**src/rtl/dctlb_req_arb.sv**
```systemverilog
// -----------------------------------------------------------------------------
// dctlb_req_arb
//
// Request arbiter in front of the data-TLB lookup pipe. Two core request
// ports and one L1 snoop port compete for a single registered output slot.
// Snoops normally win, but after MAX_SNOOP_RUN consecutive snoop grants while
// a core request was waiting, the next slot goes to a core port. The two core
// ports share their slots round-robin.
//
// Ports
//   clk                      : clock, all state on the rising edge
//   reset                    : asynchronous, active-low reset
//   coretodctlb_req0_valid   : core port 0 request valid
//   coretodctlb_req0_retry   : core port 0 not accepted this cycle
//   coretodctlb_req0         : core port 0 payload [REQ_W]
//   coretodctlb_req1_valid   : core port 1 request valid
//   coretodctlb_req1_retry   : core port 1 not accepted this cycle
//   coretodctlb_req1         : core port 1 payload [REQ_W]
//   l1todctlb_snoop_valid    : snoop valid
//   l1todctlb_snoop_retry    : snoop not accepted this cycle
//   l1todctlb_snoop          : snoop payload [SNP_W], zero-extended on output
//   arbtodctlb_valid         : granted request valid (registered)
//   arbtodctlb_retry         : downstream stall
//   arbtodctlb_data          : granted payload [REQ_W]
//   arbtodctlb_src           : 0 = req0, 1 = req1, 2 = snoop
// -----------------------------------------------------------------------------
module dctlb_req_arb #(
    parameter int REQ_W         = 64,
    parameter int SNP_W         = 48,
    parameter int MAX_SNOOP_RUN = 4
) (
    input  logic             clk,
    input  logic             reset,
    input  logic             coretodctlb_req0_valid,
    output logic             coretodctlb_req0_retry,
    input  logic [REQ_W-1:0] coretodctlb_req0,
    input  logic             coretodctlb_req1_valid,
    output logic             coretodctlb_req1_retry,
    input  logic [REQ_W-1:0] coretodctlb_req1,
    input  logic             l1todctlb_snoop_valid,
    output logic             l1todctlb_snoop_retry,
    input  logic [SNP_W-1:0] l1todctlb_snoop,
    output logic             arbtodctlb_valid,
    input  logic             arbtodctlb_retry,
    output logic [REQ_W-1:0] arbtodctlb_data,
    output logic [1:0]       arbtodctlb_src
);

    localparam int unsigned      CNT_W    = $clog2(MAX_SNOOP_RUN + 1);
    localparam logic [CNT_W-1:0] RUN_MAX  = CNT_W'(MAX_SNOOP_RUN);
    localparam logic [1:0]       SRC_REQ0 = 2'd0;
    localparam logic [1:0]       SRC_REQ1 = 2'd1;
    localparam logic [1:0]       SRC_SNP  = 2'd2;

    // Output register and arbitration state
    logic             out_valid_q,  out_valid_d;
    logic [REQ_W-1:0] data_q,       data_d;
    logic [1:0]       src_q,        src_d;
    logic             rr_ptr_q,     rr_ptr_d;      // 0: req0 preferred, 1: req1
    logic [CNT_W-1:0] starve_cnt_q, starve_cnt_d;  // snoop wins while a core waits

    logic load;
    logic any_core;
    logic snp_allowed;
    logic pick_snp, pick_req0, pick_req1, pick_any;

    // The slot can accept a new entry when empty or when it drains this cycle.
    assign load     = !out_valid_q || !arbtodctlb_retry;
    assign any_core = coretodctlb_req0_valid || coretodctlb_req1_valid;

    // A snoop may go ahead of waiting core requests only a limited number of
    // times in a row; with no core request pending it is never held back.
    assign snp_allowed = (starve_cnt_q < RUN_MAX) || !any_core;

    // Candidate selection; it only takes effect when load is high. Only
    // valid bits and state feed this, never payloads, so the retries stay
    // independent of the data path.
    always_comb begin
        pick_snp  = 1'b0;
        pick_req0 = 1'b0;
        pick_req1 = 1'b0;
        if (l1todctlb_snoop_valid && snp_allowed) begin
            pick_snp = 1'b1;
        end else if (!rr_ptr_q) begin
            if (coretodctlb_req0_valid) begin
                pick_req0 = 1'b1;
            end else if (coretodctlb_req1_valid) begin
                pick_req1 = 1'b1;
            end
        end else begin
            if (coretodctlb_req1_valid) begin
                pick_req1 = 1'b1;
            end else if (coretodctlb_req0_valid) begin
                pick_req0 = 1'b1;
            end
        end
    end

    assign pick_any = pick_snp || pick_req0 || pick_req1;

    // Reset is folded in so every producer is pushed back while the block is
    // held in reset, independent of the flop contents.
    assign coretodctlb_req0_retry = !(reset && load && pick_req0);
    assign coretodctlb_req1_retry = !(reset && load && pick_req1);
    assign l1todctlb_snoop_retry  = !(reset && load && pick_snp);

    always_comb begin
        out_valid_d  = out_valid_q;
        data_d       = data_q;
        src_d        = src_q;
        rr_ptr_d     = rr_ptr_q;
        starve_cnt_d = starve_cnt_q;
        if (load) begin
            // With nothing to grant the slot empties but data/src keep their
            // last values, which avoids toggling the wide data bus.
            out_valid_d = pick_any;
            if (pick_snp) begin
                data_d = REQ_W'(l1todctlb_snoop);
                src_d  = SRC_SNP;
                if (any_core) begin
                    if (starve_cnt_q != RUN_MAX) begin
                        starve_cnt_d = starve_cnt_q + 1'b1;
                    end
                end else begin
                    starve_cnt_d = '0;
                end
            end else if (pick_req0) begin
                data_d       = coretodctlb_req0;
                src_d        = SRC_REQ0;
                rr_ptr_d     = 1'b1;
                starve_cnt_d = '0;
            end else if (pick_req1) begin
                data_d       = coretodctlb_req1;
                src_d        = SRC_REQ1;
                rr_ptr_d     = 1'b0;
                starve_cnt_d = '0;
            end
        end
    end

    always_ff @(posedge clk or negedge reset) begin
        if (!reset) begin
            out_valid_q  <= 1'b0;
            data_q       <= '0;
            src_q        <= SRC_REQ0;
            rr_ptr_q     <= 1'b0;
            starve_cnt_q <= '0;
        end else begin
            out_valid_q  <= out_valid_d;
            data_q       <= data_d;
            src_q        <= src_d;
            rr_ptr_q     <= rr_ptr_d;
            starve_cnt_q <= starve_cnt_d;
        end
    end

    assign arbtodctlb_valid = out_valid_q;
    assign arbtodctlb_data  = data_q;
    assign arbtodctlb_src   = src_q;

endmodule

```
**config.mk**
```make
export PLATFORM = ihp-sg13g2
export DESIGN_NAME = dctlb_req_arb
export DESIGN_NICKNAME = d
export VERILOG_FILES = /design/src/rtl/dctlb_req_arb.sv
export SDC_FILE = /design/constraint.sdc
export NUM_CORES = 1
export LEC_CHECK = 0
export BUFFER_PORTS_ARGS = -buffer_cell sg13g2_buf_4
export CORE_UTILIZATION = 43
export DETAILED_ROUTE_END_ITERATION = 6
export PLACE_DENSITY = 0.79
export SYNTH_ARGS = -nofsm -noshare
export SYNTH_HDL_FRONTEND = slang
export SYNTH_SLANG_ARGS = --single-unit
```
**constraint.sdc**
```tcl
create_clock -name clk -period 1 [get_ports clk]
set_clock_uncertainty 0.15 [all_clocks]
set_input_delay 0.05 -clock clk [delete_from_list [all_inputs] [get_ports clk]]
set_output_delay 0.05 -clock clk [all_outputs]
set_load 0.05 [all_outputs]
```
**ihp-sg13g2_excerpts/config.mk**
```make
# Some lines of ihp-sg13g2/config.mk
# The design's config.mk overrides what is set with ?=.
export DONT_USE_CELLS += \
sg13g2_lgcp_1 \
sg13g2_sighold \
sg13g2_slgcp_1 \
sg13g2_dfrbp_2
export CORE_MARGIN ?= 17.5
export PLACE_DENSITY ?= 0.65
export MIN_ROUTING_LAYER    ?= Metal2
export MAX_ROUTING_LAYER    ?= Metal5
```
**ihp-sg13g2_excerpts/tech.lef**
```lef
# Some lines of ihp-sg13g2/lef/sg13g2_tech.lef
LAYER Metal2
  TYPE ROUTING ;
  DIRECTION VERTICAL ;
  PITCH 0.48 ;
  WIDTH 0.20 ;
END Metal2
LAYER Metal3
  TYPE ROUTING ;
  DIRECTION HORIZONTAL ;
  PITCH 0.42 ;
  WIDTH 0.20 ;
END Metal3
LAYER Metal4
  TYPE ROUTING ;
  DIRECTION VERTICAL ;
  PITCH 0.48 ;
  WIDTH 0.20 ;
END Metal4
LAYER Metal5
  TYPE ROUTING ;
  DIRECTION HORIZONTAL ;
  PITCH 0.42 ;
  WIDTH 0.20 ;
END Metal5
# Some lines of ihp-sg13g2/lef/sg13g2_stdcell.lef
SITE CoreSite
  CLASS CORE ;
  SIZE 0.48 BY 3.78 ;
END CoreSite
```
**ihp-sg13g2_excerpts/setRC.tcl**
```tcl
# Some lines of ihp-sg13g2/setRC.tcl
# kohm/um and pF/um, for estimates until the routed wires are extracted.
set_layer_rc -layer Metal2 -resistance 2.53519E-03 -capacitance 1.69121E-04
set_layer_rc -layer Metal3 -resistance 1.54329E-03 -capacitance 1.82832E-04
set_layer_rc -layer Metal4 -resistance 6.31424E-04 -capacitance 1.66454E-04
set_layer_rc -layer Metal5 -resistance 6.84051E-04 -capacitance 8.57431E-05
set_wire_rc -signal -resistance 2.07259E-03 -capacitance 1.73072E-04
set_wire_rc -clock -resistance 2.48603E-03 -capacitance 1.44812E-04
```
**ihp-sg13g2_excerpts/cells.lib**
```liberty
/* Excerpt of the cell library that the flow read, with its values unchanged. Cells: for some kinds
   of gate, the type with the most instances after synthesis. It also covers part of the worst setup
   path after synthesis. Some of that path's arcs have their delay table, in full. Everything else
   is left out. */
/* ihp-sg13g2/lib/sg13g2_stdcell_typ_1p20V_25C.lib */
library (sg13g2_stdcell_typ_1p20V_25C) {
  delay_model : table_lookup;
  capacitive_load_unit (1,pf);
  leakage_power_unit : "1pW";
  time_unit : "1ns";
  voltage_unit : "1V";
  nom_temperature : 25;
  nom_voltage : 1.2;
  operating_conditions (sg13g2_stdcell_typ_1p20V_25C) {
    process : 1;
    temperature : 25;
    voltage : 1.2;
  }
  lu_table_template (TIMING_DELAY_7x7ds1) {
    variable_1 : input_net_transition;
    variable_2 : total_output_net_capacitance;
  }
  cell (sg13g2_a221oi_1) {
    area : 14.5152;
    cell_leakage_power : 157.856;
    pin (Y) {
      direction : "output";
      function : "!((A1*A2)+(B1*B2)+C1)";
      max_capacitance : 0.3;
    }
    pin (A1) {
      direction : "input";
      capacitance : 0.00296655;
    }
    pin (A2) {
      direction : "input";
      capacitance : 0.00300247;
    }
    pin (B1) {
      direction : "input";
      capacitance : 0.00292453;
    }
    pin (B2) {
      direction : "input";
      capacitance : 0.00302059;
    }
    pin (C1) {
      direction : "input";
      capacitance : 0.0028559;
    }
  }
  cell (sg13g2_buf_1) {
    area : 7.2576;
    pin (X) {
      direction : "output";
      function : "A";
      max_capacitance : 0.3;
      timing () {
        related_pin : "A";
        timing_sense : positive_unate;
        timing_type : combinational;
        cell_rise (TIMING_DELAY_7x7ds1) {
          index_1 ("0.0186, 0.0966, 0.174, 0.3294, 0.6408, 1.263, 2.5074");
          index_2 ("0.001, 0.0234, 0.039, 0.0648, 0.108, 0.18, 0.3");
          values ( \
            "0.0497009, 0.115315, 0.158891, 0.230819, 0.350969, 0.551218, 0.884669", \
            "0.0829743, 0.149228, 0.192875, 0.26469, 0.385024, 0.585176, 0.91895", \
            "0.103788, 0.170779, 0.214343, 0.286279, 0.406452, 0.606907, 0.940268", \
            "0.132908, 0.202704, 0.246186, 0.317797, 0.437829, 0.63809, 0.971759", \
            "0.172056, 0.249008, 0.292117, 0.363637, 0.483223, 0.683356, 1.01661", \
            "0.224761, 0.315172, 0.358203, 0.429152, 0.5489, 0.747993, 1.08054", \
            "0.295565, 0.406667, 0.45348, 0.525325, 0.64542, 0.845755, 1.1786" \
          );
        }
      }
    }
    pin (A) {
      direction : "input";
      capacitance : 0.00226339;
    }
  }
  cell (sg13g2_dfrbpq_1) {
    area : 48.9888;
    cell_leakage_power : 510.516;
    pin (Q) {
      direction : "output";
      function : "IQ";
      max_capacitance : 0.3;
    }
    pin (CLK) {
      direction : "input";
      capacitance : 0.00276968;
    }
    pin (D) {
      direction : "input";
      capacitance : 0.00141962;
    }
    pin (RESET_B) {
      direction : "input";
      capacitance : 0.00508666;
    }
    ff (IQ,IQN) {
      clear : "RESET_B'";
      clocked_on : "CLK";
      next_state : "D";
    }
  }
  cell (sg13g2_nand2_1) {
    area : 7.2576;
    pin (Y) {
      direction : "output";
      function : "!(A*B)";
      max_capacitance : 0.3;
      timing () {
        related_pin : "B";
        timing_sense : negative_unate;
        timing_type : combinational;
        cell_rise (TIMING_DELAY_7x7ds1) {
          index_1 ("0.0186, 0.0966, 0.174, 0.3294, 0.6408, 1.263, 2.5074");
          index_2 ("0.001, 0.0234, 0.039, 0.0648, 0.108, 0.18, 0.3");
          values ( \
            "0.0264791, 0.090237, 0.133536, 0.204924, 0.324401, 0.523744, 0.855106", \
            "0.0522366, 0.133473, 0.178013, 0.249646, 0.36911, 0.568743, 0.899858", \
            "0.0659379, 0.1681, 0.217453, 0.29175, 0.411651, 0.610547, 0.942475", \
            "0.0840519, 0.222351, 0.284003, 0.369849, 0.497313, 0.699015, 1.03054", \
            "0.106256, 0.301444, 0.384298, 0.495999, 0.649235, 0.869541, 1.20945", \
            "0.131124, 0.403961, 0.522651, 0.673976, 0.877915, 1.15026, 1.53505", \
            "0.154918, 0.530652, 0.699457, 0.919187, 1.20134, 1.57142, 2.06205" \
          );
        }
      }
    }
    pin (A) {
      direction : "input";
      capacitance : 0.00288593;
    }
    pin (B) {
      direction : "input";
      capacitance : 0.00297812;
    }
  }
  cell (sg13g2_o21ai_1) {
    area : 9.072;
    cell_leakage_power : 126.64;
    pin (Y) {
      direction : "output";
      function : "!((A1+A2)*B1)";
      max_capacitance : 0.3;
    }
    pin (A1) {
      direction : "input";
      capacitance : 0.00337155;
    }
    pin (A2) {
      direction : "input";
      capacitance : 0.0033406;
    }
    pin (B1) {
      direction : "input";
      capacitance : 0.00320963;
    }
  }
}
```
Use of the excerpt's cells after synthesis
- cells by type (cell ; number ; total area (sq um)):
    dfrbpq_1 ; 71 ; 3478.2
    o21ai_1 ; 61 ; 553.4
    a221oi_1 ; 54 ; 783.8
    nand2_1 ; 41 ; 297.6
    buf_1 ; 12 ; 87.1
    other types (20) ; 229 ; 2394.3
    all cells ; 468 ; 7594.4

Cell delays on the worst setup path before layout
OpenSTA, ideal clock, no wires.
- kind: register to output
- launch clock arrival: 0.0000 ns
- arc by arc (cell ; pins ; transitions ; input transition (ns) ; load (pF) ; arc delay (ns)):
    dfrbpq_1 ; CLK->Q ; rise->fall ; 0.0000 ; 0.0529 ; 0.2654
    nand2_1 ; B->Y ; fall->rise ; 0.1664 ; 0.0039 ; 0.0774
    buf_4 ; A->X ; rise->rise ; 0.0568 ; 0.0277 ; 0.1133
    buf_1 ; A->X ; rise->rise ; 0.0458 ; 0.0306 ; 0.1474
    nand4_1 ; C->Y ; rise->fall ; 0.1329 ; 0.0500 ; 0.5091
- data arrival time: 1.1125 ns
- required time: 0.8000 ns
- slack: -0.3125 ns

==> results.txt <==
The count of inserted tapcells is 0. On the critical path, the stage with the largest delay is an instance of sg13g2_dfrbpq_2. Fill cells in the final layout number 239. The longest individual stage delay on the worst path came out at 190 ps. The sequential area share after synthesis came out at 0.458. The routed length on Metal2 came out at 20.5 mm.

The number of synthesized register bits is 71. The total number of vias came out at 7,393. The internal portion of the total power is 7.33 mW. The number of design rule violations left after detail routing is 0. Wires add up to 44.8 mm. Measured along the y axis, the die boundary spans 168 um. The register clock-pin slew on the reported worst setup and hold paths is 40 ps. By startpoint and endpoint, the worst setup path is classified as reg -> reg. Dividing total power by cell area gives a power density of 638 mW/mm^2. In the final timing run, aggregate negative setup slack is -26,300 ps.

The count of endpoints failing hold in the final timing report is 1. The initial core utilization is 0.446. The largest fanout on the critical path is 5. Data arrives at the worst endpoint at 1520 ps. The number of levels the H-tree was split into is 4. The detail-routed via count per cell is 7.17. Hold timing on the final database bottoms out at a slack of -1.16 ps.

Row generation in the floorplan step produced 34 rows. Traced cell by cell, the critical path runs through buf_2 -> nand2_2 -> buf_1 -> a22oi_1 -> buf_2 -> buf_8 -> a22oi_1 -> o21ai_1. After synthesis the cells add up to 0.00760 mm^2. STA classifies the critical path startpoint as a flip-flop.

A synthesized cell averages 16.2 um^2. The number of placed I/O pins is 252. The library cells used most frequently in the layout, excluding fill and tap cells, are sg13g2_buf_4, sg13g2_dlygate4sd3_1, sg13g2_buf_1.

Detailed routing placed a total of 14.0 mm of wire on Metal3. The count of final setup violators is 74. For this run, the number of Yosys warnings is 1. The first-pass GRT wire length is 54.6 mm.

Dividing the detail-routed wire length by the instance count gives 43.5 um. The number of max-cap violations is 0. The number of buffers and inverters on the critical path is 4. The clock latency reported for the late side of the worst-skew pair came out at 350 ps. The run finished, with violations left. The final-report max-slew violation count came to 0.

The largest net degree at the start of global routing came out at 17. Counting every instance in the synthesized netlist gives 468. The library cell used most frequently in the layout, excluding fill and tap cells, is sg13g2_buf_4. The proportion of layout cells with a drive suffix above 1 is 0.366. Yosys attributes the largest share of cell area to sg13g2_dfrbpq_1, sg13g2_a221oi_1, sg13g2_a21o_1.

The number of iterations in the first detailed-routing pass is 7. Summing all multi-input logic gate instances after layout gives 0.00321 mm^2. The max-fanout violation count is 1. The path class of the tightest hold or removal check is in -> reg. At the pin with the least slew margin, the transition time is 316 ps. The cell family with the largest share of critical-path delay is buffers and inverters.

The post-synth net total is 650. The synthesized netlist contains 25 unique library cells. The worst setup slack before clock tree synthesis came out at -211 ps. Of the total power, the clock network draws 0.225. The sequential cell area came out at 0.00348 mm^2.

The post-route worst setup slack is -487 ps. For this run, the leading register cell type out of synthesis is sg13g2_dfrbpq_1. The remaining global-route overflow came out at 0. Setup repair after global routing could not meet its margin everywhere. The die area came out at 0.0282 mm^2. The floorplan step defined a core boundary enclosing 0.0170 mm^2. The die extent in x is 168 um. The count of port buffers added during placement is 251.

The clock buffer count from CTS is 17. The area share of the largest cell type after synthesis is 0.458. The worst pin sits at a relative slew slack of 0.874. The ratio of final minimum period to clock period came out at 1.49. For the worst setup path, the data required time is 1030 ps. The DRC marker count from the first detailed-route iteration came out at 1,110. The final antenna-violating net count came out at 0. The analysis attributes to net switching a power of 3.03 mW. The part of the total power dissipated in combinational logic came out at 0.337.

The global routing usage summed across all routing layers is 0.181. For the finished layout, the period the worst path requires is 1490 ps. The signed area change from the synthesized netlist to the final layout came out at 114%. The HPWL reported at the end of detailed placement came out at 21.2 mm. The antenna diode count came out at 0.

For this run, the top clock speed supported by timing is 0.673 GHz. The proportion of power drawn by flip-flops and latches is 0.438. The switching fraction of total power is 0.293. In this run the static leakage power is 316 nW.

The initial antenna violation count is 0. The number of global-route vias before repair is 6,551. After the last flow step, the layout net total stands at 1,200.

The routed length on Metal4 came out at 10.2 mm. Summed over all instances, the cell type with the most area after synthesis is sg13g2_dfrbpq_1. The buffer levels on the longest clock path is 2. The maximum ir drop on the vdd rail is 9.97 mV. TritonCTS built the clock tree.

The clock root buffer master is sg13g2_buf_4. The type of destination of the critical path is a flip-flop. The clock sink total came out at 71.

The final weighted congestion in routability-driven placement came out at 0.548. The final reports fail on hold timing, fanout limit, setup timing.
## state kept, by name, summed over array words and instances (netlist names)
register          cells
starve_cnt_q          3
arbtodctlb_src        2
rr_ptr_q              1
arbtodctlb_valid      1
arbtodctlb_data      64
## power groups by stage
stage	combinational (mW)	sequential [mW]	clock [mW]
global route	3.61	4.55	2.42
CTS	3.06	4.48	2.17
floorplan	0.700	5.11	0
detailed placement	2.57	4.51	0
finish	3.49	4.53	2.33
global placement	2.52	4.49	0
## per-layer routing
| metal | vias up | part of all wire | GRT usage |
|---|---|---|---|
| Metal1 | 2879 | - | - |
| Metal2 | 3498 | 0.46 | 0.503 |
| Metal3 | 981 | 0.31 | 0.192 |
| Metal4 | 35 | 0.23 | 0.0767 |
| Metal5 | - | 0.0053 | 0.00151 |
## metrics by stage
step	power [mW]	util	area, um^2	std cells
after floorplan	5.81	-	7830	468
after global placement	7.01	0.713	12100	790
after detailed placement	7.08	0.714	12200	791
after CTS	9.70	0.916	15600	1003
after global routing	10.6	0.954	16200	1031
final	10.4	0.954	16200	1031
## synthesized netlist by cell type, drive strengths merged, types with 2 or more instances
cell type / number
o21ai: 61
a22oi: 19
a21o: 48
inv: 52
nand2b: 2
mux2: 2
buf: 55
nand3: 31
dfrbpq: 71
nand3b: 21
a221oi: 54
nand4: 3
nand2: 42
## final cells by class
cell class / count / area share
repair buffers: 586 / 0.541
flip-flops and latches: 71 / 0.214
multi-input cells: 290 / 0.197
clock buffers: 23 / 0.0268
inverters: 52 / 0.0174
clock inverters: 9 / 0.00302
## path summary, 6_finish.rpt
check	slack (ps)	start	to	cells after the start
setup / recovery	-490	starve_cnt_q[2]	arbtodctlb_data[57]	8
hold / removal	-1	coretodctlb_req1[6]	arbtodctlb_data[6]	4
setup reg to reg	-490	starve_cnt_q[2]	arbtodctlb_data[57]	8
hold reg to reg	150	arbtodctlb_data[35]	arbtodctlb_data[35]	2
max in group asynchronous	0	reset	arbtodctlb_data[39]	4
min in group asynchronous	320	reset	starve_cnt_q[2]	3
## cells by family (layout without fill, tap and decap cells)
family | after synthesis | in the layout | synth area share
AOI/OAI and AO/OA | 183 | 183 | 0.285
buffers and inverters | 107 | 670 | 0.123
and+or+nand+nor | 105 | 105 | 0.129
DFF | 71 | 71 | 0.458
muxes | 2 | 2 | 0.00478
## worst min-delay path: cells and delay by family
family,cells,cell delay [ps]
AO/OA/AOI/OAI,3,310
buffers and inverters,1,70
## what timing repair did
action,in CTS,in global routing
setup buffers,12,20
hold buffers,168,9
endpoints found under the setup margin,73,73
pin swaps,25,26
gates cloned,0,0
resized for setup,24,43
hold endpoints to repair,70,9
Note: power is estimated with default switching activity, not from simulation.
